==> config.mk <==
export PLATFORM = ihp-sg13g2
export DESIGN_NAME = trng_sched
export DESIGN_NICKNAME = d
export VERILOG_FILES = /design/src/rtl/trng_sched.sv
export SDC_FILE = /design/constraint.sdc
export NUM_CORES = 1
export LEC_CHECK = 0
export ABC_AREA = 1
export BUFFER_PORTS_ARGS = -buffer_cell sg13g2_buf_2
export CORE_ASPECT_RATIO = 1.25
export CORE_MARGIN = 18
export CORE_UTILIZATION = 30
export DETAILED_ROUTE_END_ITERATION = 16
export PLACE_DENSITY = 0.48
export REMOVE_ABC_BUFFERS = 1
export SETUP_SLACK_MARGIN = 0.02
export SYNTH_ARGS = -nofsm -noshare
export SYNTH_HDL_FRONTEND = slang
export SYNTH_SLANG_ARGS = --single-unit
export TNS_END_PERCENT = 50
==> constraint.sdc <==
create_clock -name clk -period 1.6 [get_ports clk]
set_clock_uncertainty 0.05 [all_clocks]
set_input_delay 0.08 -clock clk [delete_from_list [all_inputs] [get_ports clk]]
set_output_delay 0.08 -clock clk [all_outputs]
set_load 0.05 [all_outputs]
==> src/rtl/trng_sched.sv <==
// trng_sched: discards TRNG warm-up bits, packs words and hands them out round-robin.
// Optional repetition-count health test is compiled in with TRNG_SCHED_HEALTH_EN.
module trng_sched #(
    parameter int NREQ        = 4,
    parameter int WORD_W      = 16,
    parameter int WARMUP_BITS = 64,
    parameter int RCT_LIMIT   = 32
) (
    input  logic              clk,
    input  logic              reset,
    input  logic              bit_in,
    input  logic              bit_valid,
    input  logic [NREQ-1:0]   req,
    input  logic [NREQ-1:0]   ack,
    input  logic              clear_fail,
    output logic [NREQ-1:0]   gnt,
    output logic [WORD_W-1:0] word_out,
    output logic              word_valid,
    output logic              fail
);
    localparam int CNT_MAX = (WARMUP_BITS > WORD_W) ? WARMUP_BITS : WORD_W;
    localparam int CW      = $clog2(CNT_MAX + 1);
    localparam int IW      = (NREQ > 1) ? $clog2(NREQ) : 1;
    localparam logic [CW-1:0] WARM_LAST = CW'(WARMUP_BITS - 1);
    localparam logic [CW-1:0] WORD_LAST = CW'(WORD_W - 1);
    localparam logic [IW-1:0] LAST_INIT = IW'(NREQ - 1);

    typedef enum logic [2:0] {WARMUP, COLLECT, ARB, DELIVER, FAIL} state_t;

    state_t            state;
    logic [CW-1:0]     cnt;
    logic [WORD_W-1:0] shreg;
    logic [IW-1:0]     last;
    logic [IW-1:0]     pick;
    logic [IW-1:0]     scan_idx;
    logic              found;
    logic              trip;

    // First requester at or after last+1, wrapping.
    always_comb begin
        pick     = last;
        found    = 1'b0;
        scan_idx = '0;
        for (int i = 1; i <= NREQ; i++) begin
            scan_idx = IW'((int'(last) + i) % NREQ);
            if (!found && req[scan_idx]) begin
                pick  = scan_idx;
                found = 1'b1;
            end
        end
    end

`ifdef TRNG_SCHED_HEALTH_EN
    localparam int RW = $clog2(RCT_LIMIT + 1);
    localparam logic [RW-1:0] RUN_LIMIT = RW'(RCT_LIMIT);

    logic [RW-1:0] run;
    logic [RW-1:0] run_nxt;
    logic          prev;

    always_comb begin
        run_nxt = run;
        if (run == '0 || bit_in != prev)
            run_nxt = RW'(1);
        else if (run != '1)
            run_nxt = run + 1'b1;
    end

    assign trip = bit_valid && (state != FAIL) && (run_nxt >= RUN_LIMIT);

    always_ff @(posedge clk) begin
        if (!reset) begin
            run  <= '0;
            prev <= 1'b0;
        end else if (state == FAIL) begin
            if (clear_fail)
                run <= '0;
        end else if (bit_valid) begin
            run  <= run_nxt;
            prev <= bit_in;
        end
    end
`else
    logic unused_health;
    assign unused_health = clear_fail | (RCT_LIMIT < 2);
    assign trip = 1'b0;
    assign fail = 1'b0;
`endif

    always_ff @(posedge clk) begin
        if (!reset) begin
            state      <= WARMUP;
            cnt        <= '0;
            shreg      <= '0;
            last       <= LAST_INIT;
            gnt        <= '0;
            word_out   <= '0;
            word_valid <= 1'b0;
`ifdef TRNG_SCHED_HEALTH_EN
            fail       <= 1'b0;
`endif
        end else if (trip) begin
            // A trip overrides whatever the current state would do, including an ack.
            state      <= FAIL;
            cnt        <= '0;
            gnt        <= '0;
            word_valid <= 1'b0;
`ifdef TRNG_SCHED_HEALTH_EN
            fail       <= 1'b1;
`endif
        end else begin
            case (state)
                WARMUP: if (bit_valid) begin
                    if (cnt == WARM_LAST) begin
                        cnt   <= '0;
                        state <= COLLECT;
                    end else begin
                        cnt <= cnt + 1'b1;
                    end
                end
                COLLECT: if (bit_valid) begin
                    shreg <= {shreg[WORD_W-2:0], bit_in};
                    if (cnt == WORD_LAST) begin
                        cnt   <= '0;
                        state <= ARB;
                    end else begin
                        cnt <= cnt + 1'b1;
                    end
                end
                ARB: if (|req) begin
                    gnt        <= NREQ'(1) << pick;
                    word_out   <= shreg;
                    word_valid <= 1'b1;
                    last       <= pick;
                    state      <= DELIVER;
                end
                DELIVER: begin
                    if (ack[last]) begin
                        gnt        <= '0;
                        word_valid <= 1'b0;
                        cnt        <= '0;
                        state      <= COLLECT;
                    end else if (!req[last]) begin
                        gnt        <= '0;
                        word_valid <= 1'b0;
                        state      <= ARB;
                    end
                end
                FAIL: begin
`ifdef TRNG_SCHED_HEALTH_EN
                    if (clear_fail) begin
                        fail  <= 1'b0;
                        cnt   <= '0;
                        state <= WARMUP;
                    end
`else
                    state <= WARMUP;
`endif
                end
                default: state <= WARMUP;
            endcase
        end
    end
endmodule

== Word level (Yosys, flattened, before mapping) ==
Index checks and enable logic that the tools add are counted.

* Order comparisons: 5
* Equal/unequal tests: 12
* Multiplexer cells: 41
* Shifts and indexed selects: 1
* $add $sub $neg: 5
* Reductions and logical operators: 15

{| class="wikitable"
|+ Operators with widths
! operator !! number
|-
| 7-bit 2-to-1 mux || 5
|-
| 3-bit 2-to-1 mux || 7
|-
| 7-bit case mux with 3 select lines || 1
|-
| 2-bit by 3-bit < comparator with 1-bit output (second input constant) || 5
|-
| 1-bit binary-select mux with 2-bit select || 6
|-
| 1-bit 2-to-1 mux || 12
|-
| 4-bit 2-to-1 mux || 3
|-
| 2-bit != test (second input constant) || 6
|-
| 3-bit case mux with 4 select lines || 1
|-
| 2-bit 2-to-1 mux || 4
|-
| 4-bit case mux with 2 select lines || 1
|-
| 7-bit by 1-bit adder with 7-bit output (second input constant) || 1
|-
| 7-bit by 4-bit == test with 1-bit output (second input constant) || 1
|-
| 7-bit by 6-bit == test with 1-bit output (second input constant) || 1
|-
| 3-bit by 2-bit == test with 1-bit output (second input constant) || 2
|-
| 6-bit AND reduction || 1
|-
| 2-bit by 1-bit adder with 2-bit output (second input constant) || 2
|-
| 2-bit adder (second input constant) || 2
|-
| 2-bit AND reduction || 2
|-
| 4-bit AND reduction || 1
|-
| 4-bit OR reduction || 1
|-
| 1-bit by 2-bit << shifter with 4-bit output (first input constant) || 1
|-
| 3-bit by 1-bit == test with 1-bit output (second input constant) || 1
|-
| 1-bit logical AND || 3
|-
| 7 further kinds || 9
|}

* Input port bits: 13
* Output and inout port bits: 22
* Word-level logic and storage cells: 86
* Register bits: 49

== Logic depth before layout (Yosys ltp) ==
Gate-level depths: netlist (run 1).

* Depth after elaboration: 16
* Gate-level depth with buffers: 12

== Worst setup path before layout (run 1) ==
OpenSTA, ideal clock, no wires.

* Path kind: reg2reg
* Start: reg last[0]
* End: reg gnt[0]
* Cell stages (with the launch flop): 11
* Buffers on the path: 1
* Library setup time: 0.126 ns
* Data required time: 1.424 ns
* Arrival: 0.959 ns
* Slack: 0.466 ns
* Cells stage by stage: dfrbpq_1 > buf_16 > nor2_2 > nor2_2 > nand2_2 > nand2_2 > nor2b_2 > nor3_2 > nor2b_2 > nand2_1 > a21oi_2

* Cells in the longest elaborated chain, start to end: 16
* Elaborated cells on any way between the ends: 35
* Classes of those cells: 4 x add/sub; 1 x eq/ne; 1 x shift; 22 x mux; 7 x reduce/logical

{| class="wikitable"
|+ RTL lines
! element !! line !! source
|-
| start: declaration || 33 || <nowiki>logic [IW-1:0] last;</nowiki>
|-
| start signal: assignment || 134 || <nowiki>last <= pick;</nowiki>
|-
| 2-bit by 1-bit adder with 2-bit output || 45 || <nowiki>scan_idx = IW'((int'(last) + i) % NREQ);</nowiki>
|-
| 1-bit binary-select mux with 2-bit select || 46 || <nowiki>if (!found && req[scan_idx]) begin</nowiki>
|-
| 1-bit 2-to-1 mux (implied by the code) || 46 ||
|-
| 1-bit 2-to-1 mux || 46 ||
|-
| 1-bit zero test || 46 ||
|-
| 1-bit logical AND || 46 ||
|-
| 1-bit 2-to-1 mux || 46 ||
|-
| 1-bit zero test || 46 ||
|-
| 1-bit logical AND || 46 ||
|-
| 1-bit 2-to-1 mux || 46 ||
|-
| 1-bit zero test || 46 ||
|-
| 1-bit logical AND || 46 ||
|-
| 2-bit 2-to-1 mux || 46 ||
|-
| 1-bit by 2-bit << shifter with 4-bit output || 131 || <nowiki>gnt <= NREQ'(1) << pick;</nowiki>
|-
| 4-bit 2-to-1 mux || 130 || <nowiki>ARB: if (|req) begin</nowiki>
|-
| 4-bit case mux with 2 select lines || 112 || <nowiki>case (state)</nowiki>
|-
| end signal: assignment || 131 ||
|-
| end: declaration || 16 || <nowiki>output logic [NREQ-1:0] gnt,</nowiki>
|}

Several ways; a longest one is shown, not always the timed one. The select of a mux whose other input is x is not followed.
A chain may end at the register's enable or synchronous reset.

== Worst setup path after layout (run 1) ==
* Start: reg last[0]
* End: reg gnt[1]

Same word-level chain as after synthesis.

==> results by group, run 1 <==
Power and ir drop
  – P_sw: approximately 0.00032 W
  – Sequential power share: 0.746
  – Logic pwr share: 0.039
  – Sw Ratio: 0.1458
  – P_int: between 0.0015 and 0.002 W
  – Static leakage: 610.4 nW
  – PD cells: 405.9 nW/um^2
  – Clock share of power: 0.215
  – Maximum vdd ir drop: 2.555 mV

Global routing
  – Vias in the first global route: 2075
  – GRT Total Usage: 0.04198
  – GR Overflow Total: 0
  – Largest net degree at the start of global routing: 9
  – Initial antenna violation count: 0
  – First-pass GRT wire length: 12.15 mm

Logic synthesis
  – Synth cell types: 29
  – Cells after Synth: 301
  – Synthesized flop and latch total: 48
  – Post-Syn Area: 4558 um^2
  – Yosys warning count: 1
  – Cell accounting for the most synthesized area: dfrbpq_1
  – Sequential area share after synthesis: 0.5159
  – Synth top area cells: dfrbpq_1, a21oi_1, o21ai_1
  – Main flop type after synthesis: dfrbpq_1
  – Syn avg cell area: 15.14 um^2
  – Top post-synthesis cells by count: a21oi_1, dfrbpq_1, inv_1
  – Share of the synthesized area in the top cell type: 0.5159

Clocking
  – Clk root buf: buf_4
  – Skew-Pair Late Insertion Delay: approximately 0.24 ns
  – CTS clk-pin slew, worst paths: 0.05 ns
  – CTS tree: done
  – Setup bufs post-CTS: 0
  – Clk buf depth: 2
  – Htree depth: 3
  – Sink Count: 48
  – CTS buffer count: 9

Critical path
  – Crit path capture type: flip-flop
  – Arrival time at the worst endpoint: 1.42 ns
  – Crit path max fanout: 8
  – WP data required: 1.67 ns
  – Setup CP Type: reg -> reg
  – CP startpoint kind: flip-flop

Routing
  – Vias per cell: 5.020
  – First-pass DRT Iterations: 4
  – Vias: around 2k
  – 1st-iter DRT viols: 60
  – DRC viols: 0
  – Routed Antenna Nets: 0
  – Drt wl/cell: 18.31 um
  – Detailed Route WL: 7.251 mm

Layout
  – Final instance area: 5336 um^2
  – Final #Nets: around 400
  – Non-Filler Instances: 396
  – Share of post-route cells with drive strength above 1: 0.1818
  – Filler cells: 1017
  – Antenna fix cells: 0
  – Layout area overhead: 17.08%

Timing
  – Slew margin rel.: 0.9128
  – Count of final hold-check violations: 0
  – # setup viols final: 0
  – Fin Setup TNS: 0 ns
  – RSZ-0062 raised after global routing: false
  – Fin crit share: 0.8456
  – Hold Slack: 0.1376 ns
  – Period minus WS final: 1.353 ns
  – Slew @ Worst Pin: 0.2186 ns
  – Max-fanout violation count: 0
  – F_max: 0.7391 GHz
  – Max-slew violations: 0

Floorplan
  – Die width: 146.2 um
  – Initial Util: 0.3047
  – I/O pins: 35
  – CORE AREA: 14960 um^2
  – Die Y: 173.8 um
  – Tap Cells: 0
  – Core Rows: 36
  – Die area: about 25000 um^2

Worst hold path
  – Min-delay worst type: in -> reg

Run
  – Max_cap viols: 0

Placement
  – Placed cell count: 385
  – Post-DP HPWL: 5.663 mm
  – Gpl congestion: 0.4700
  – Placed Area: between 5000 and 6000 um^2
  – I/O Buffers: 32

Run status
  – Result of the run: completed
==> critical path: stages (launching register included) <==
cell and delay (ns):
dfrbpq_1 0.29, buf_2 0.16, nand2_1 0.07, o21ai_1 0.08
nor2_1 0.08, inv_1 0.05, a21oi_2 0.07, xnor2_1 0.12
nor2_1 0.11, nand2_1 0.09, a21oi_2 0.06
==> power groups by stage <==
stage                     logic [W]  registers (W)  clock network, W
after CTS                 0.0000837        0.00161          0.000497
after global placement    0.0000802        0.00164                 0
after global routing      0.0000966        0.00161          0.000537
after floorplan           0.0000513        0.00164                 0
after detailed placement  0.0000803        0.00164                 0
final                     0.0000845        0.00162          0.000465
==> metrics by stage <==
stage | power, W | setup WS (ns) | util
3_3_place_gp | 0.001718 | 0.2490 | 0.3458
6_report | 0.002166 | 0.2470 | 0.3567
2_1_floorplan | 0.001689 | -0.1034 | -
5_1_grt | 0.002246 | 0.08257 | 0.3567
4_1_cts | 0.002195 | 0.2344 | 0.3567
3_5_place_dp | 0.001718 | 0.2568 | 0.3458
==> cells by family (layout without fill, tap and decap cells) <==
family | count (synthesis) | count (layout) | synth area share
flops | 48 | 48 | 0.5159
simple gates | 88 | 88 | 0.1752
buf+inv | 64 | 112 | 0.09674
other cells | 2 | 49 | 0.003185
xor+xnor | 4 | 4 | 0.01274
compound gates | 95 | 95 | 0.1963
==> layer usage <==
| metal | GRT usage | vias to the layer above | routed length (um) |
|---|---|---|---|
| Metal5 | 0 | - | 0 |
| Metal1 | - | 1154 | - |
| Metal3 | 0.06431 | 14 | 3071 |
| Metal4 | 0 | 0 | 61 |
| Metal2 | 0.1089 | 820 | 4119 |
==> what timing repair did <==
item,in CTS,in global routing
gates resized for setup,0,0
hold buffers,2,0
hold endpoints to repair,3,0
==> cells in the final DEF, fill, tap and decap left out, types with 2 or more instances in the layout <==
cell / instances
a21oi_1: 48
a21oi_2: 6
buf_1: 18
buf_2: 34
buf_4: 9
dfrbpq_1: 48
dlygate4sd3_1: 2
inv_1: 46
inv_2: 2
nand2_1: 29
nand2_2: 7
nand2b_1: 5
nand3_1: 8
nor2_1: 10
nor2_2: 5
nor2b_1: 4
nor2b_2: 5
nor3_1: 9
nor3_2: 2
o21ai_1: 41
tiehi: 48
xnor2_1: 3
==> path summary, 6_finish.rpt <==
| check | to | slack, ns | depth (start not counted) | from |
|---|---|---|---|---|
| hold reg to reg | word_out[9] | 0.24 | 2 | word_out[9] |
| hold / removal | state[0] | 0.14 | 5 | bit_valid |
| setup / recovery | gnt[1] | 0.25 | 10 | last[0] |
| setup reg to reg | gnt[1] | 0.25 | 10 | last[0] |
==> layout make-up <==
| type | instances | area, um^2 | area share |
|---|---|---|---|
| Clock buffer | 9 | 130.6 | 0.02448 |
| Inverter | 49 | 275.8 | 0.05168 |
| Multi-Input combinational cell | 187 | 1751 | 0.3281 |
| Sequential cell | 48 | 2351 | 0.4407 |
| Tie cell | 49 | 355.6 | 0.06664 |
| Timing Repair Buffer | 54 | 471.7 | 0.08841 |
==> sequential cells by signal, summed over array words and instances (netlist names) <==
register,flops
gnt,4
shreg,16
cnt,7
word_valid,1
word_out,16
state,2
last,2
No activity file was read; power rests on OpenSTA's default activity.
==> run 2: changes to the inputs <==
PLACE_DENSITY = 0.5   (was 0.48)
clock period = 1.1 ns   (was 1.6 ns; I/O delays follow)
==> run 2 against run 1 <==
  * The run now ends with negative setup slack unresolved
  * Wire length grew 8.4%
  * Non-clock buffer count grew 46
  * Final cell count grew 12%
==> results by group, run 2 (synthesized netlist as in run 1, its figures left out) <==
Timing
  – Slew @ Worst Pin: 0.2249 ns (+0.006301 ns)
  – Hold Slack: 0.1146 ns (-0.02298 ns)
  – # setup viols final: 16 (+16)
  – F_max: 0.8394 GHz (+14%)
  – Max-slew violations: 0 (unchanged)
  – Fin crit share: 1.083 (+0.2375)
  – Max-fanout violation count: 0 (unchanged)
  – Slew margin rel.: 0.9103 (-0.002513)
  – Final worst slack: -0.09139 ns (-0.3384 ns)
  – Period minus WS final: 1.191 ns (-0.1616 ns)
  – Count of final hold-check violations: 0 (unchanged)
  – RSZ-0062 raised after global routing: true

Floorplan
  – Tap Cells: 0 (unchanged)
  – Initial Util: 0.3047 (unchanged)
  – Die area: 25420 um^2 (unchanged)
  – CORE AREA: 14960 um^2 (unchanged)
  – Die Y: 173.8 um (unchanged)
  – Core Rows: 36 (unchanged)
  – Die width: 146.2 um (unchanged)
  – I/O pins: 35 (unchanged)

Routing
  – Detailed Route WL: 7.858 mm (+8.4%)
  – Routed Antenna Nets: 0 (unchanged)
  – Vias: 2182 (+9.8%)
  – First-pass DRT Iterations: 4 (unchanged)
  – Drt wl/cell: 17.78 um (-2.9%)
  – 1st-iter DRT viols: 66 (+10%)
  – DRC viols: 0 (unchanged)
  – Vias per cell: 4.937 (-1.7%)

Clocking
  – Clk root buf: buf_4
  – Htree depth: 3 (unchanged)
  – Sink Count: 48 (unchanged)
  – Skew-Pair Late Insertion Delay: 0.23 ns (about the same)
  – CTS buffer count: 9 (unchanged)
  – Clk buf depth: 2 (unchanged)
  – CTS clk-pin slew, worst paths: 0.05 ns (about the same)
  – CTS tree: done

Critical path
  – Arrival time at the worst endpoint: 1.25 ns (-0.17 ns)
  – Largest stage delay, worst path: 0.22 ns (-0.07 ns)
  – Crit path max fanout: 6 (-2)
  – Setup CP Type: reg -> reg
  – Crit-path slowest cell: dfrbpq_2
  – CP dominant cell by count: a21oi_2
  – Crit path capture type: flip-flop
  – CP startpoint kind: flip-flop
  – R2R cell count: 10 (unchanged)
  – Crit-path cells: buf_8 > nand2_2 > o21ai_1 > nor2_1 > inv_1 > a21oi_2 > xnor2_1 > nor2_2 > nand2_1 > a21oi_2
  – WP data required: 1.16 ns (-0.51 ns)

Placement
  – Gpl congestion: 0.4676 (-0.51%)
  – Post-DP HPWL: 6.040 mm (+6.7%)
  – Setup WS pre-CTS: -0.1323 ns (-0.3891 ns)
  – I/O Buffers: 32 (unchanged)

Global routing
  – Initial antenna violation count: 0 (unchanged)
  – GR Overflow Total: 0 (unchanged)
  – Largest net degree at the start of global routing: 9 (unchanged)
  – GRT Total Usage: 0.04355 (+0.001566)
  – First-pass GRT wire length: 12.72 mm (+4.7%)
  – Vias in the first global route: 2236 (+7.8%)

Worst hold path
  – Hold depth: 4 (-1)
  – Min-delay worst type: in -> reg

Layout
  – Top flop regs: shreg x16, word_out x16, cnt x7
  – Final #Nets: 457 (+11%)
  – Antenna fix cells: 0 (unchanged)
  – Commonest non-fill, non-tap cell in the layout: tiehi
  – Layout area overhead: 31.33%
  – Share of post-route cells with drive strength above 1: 0.2760 (+0.09420)
  – Final Util: 0.4002 (+0.04343)
  – Most frequent cells in the layout: tiehi, buf_1, inv_1, dfrbpq_1, a21oi_1

Power and ir drop
  – Static leakage: 581.9 nW (-4.7%)
  – Maximum vdd ir drop: 4.916 mV (+92%)
  – PD cells: 532.9 nW/um^2 (+31%)

Run status
  – Failing checks: negative setup slack
  – Result of the run: complete, but fails checks

Run
  – Max_cap viols: 0 (unchanged)
[run 2: changes by cell type in the layout (fill, tap and decap cells not counted), moves of 3 or more]
| cell | change |
|---|---|
| dfrbpq_1 | -3 |
| nand2_1 | -11 |
| dfrbpq_2 | +3 |
| nor2_2 | +6 |
| buf_8 | +8 |
| a21oi_1 | -6 |
| nor3_2 | +5 |
| nand2_2 | +11 |
| buf_4 | +3 |
| buf_2 | +6 |
| buf_1 | +29 |
| a21oi_2 | +6 |
| nor3_1 | -5 |
| nor2_1 | -6 |
[run 2: routing by layer]
metal / part of all wire / track usage / wire length (um)
Metal5: 0 / 0 / 0
Metal4: 0.0078 / 0 / 61
Metal3: 0.42 / 0.06747 / 3283
Metal2: 0.57 / 0.1119 / 4513
[run 2: cell type report]
| cell class | count | area (um^2) |
|---|---|---|
| tie cells | 49 | 355.6 |
| flip-flops and latches | 48 | 2357 |
| multi-input cells | 187 | 1885 |
| repair buffers | 100 | 968.9 |
| fillers | 986 | 8972 |
| inverters | 49 | 288.5 |
| clock buffers | 9 | 130.6 |
[run 2: where the power goes]
group	internal, W	total [W]	switching (W)
Combinational	0.0000739	0.000173	0.0000987
Sequential	0.00235	0.00235	0.00000268
Clock	0.000301	0.000665	0.000363
[run 2: metrics by stage]
stage                     TNS, ns  cell area (um^2)  cells  power, W
final                     -0.7649              5986    442  0.003190
after global routing       -2.680              5986    442  0.003310
after CTS                 -0.6978              5735    433  0.003203
after detailed placement   -1.147              5496    421  0.002516
after global placement    -0.8743              5496    421  0.002515
after floorplan            -15.34              4734    333  0.002456
[run 2: final timing paths]
check,slack (ns),end,start
max,-0.09,gnt[1],last[0]
min,0.11,shreg[13],reset
min reg2reg,0.24,word_out[5],word_out[5]
max reg2reg,-0.09,gnt[1],last[0]
[run 2: repair_timing]
action                                  4_1_cts  5_1_grt
cloned                                        0        0
endpoints found under the hold margin         4        0
setup buffers                                 1       10
hold buffers                                  2        0
endpoints found under the setup margin       21       42
pin swaps                                     4       14
resized for setup                            15       35
[run 2: worst max-delay path, delay by kind of cell, from the launching register on]
kind	cells	cell delay, ns
xor+xnor	1	0.10
simple gates	4	0.30
compound gates	3	0.24
flops	1	0.22
buf+inv	2	0.16
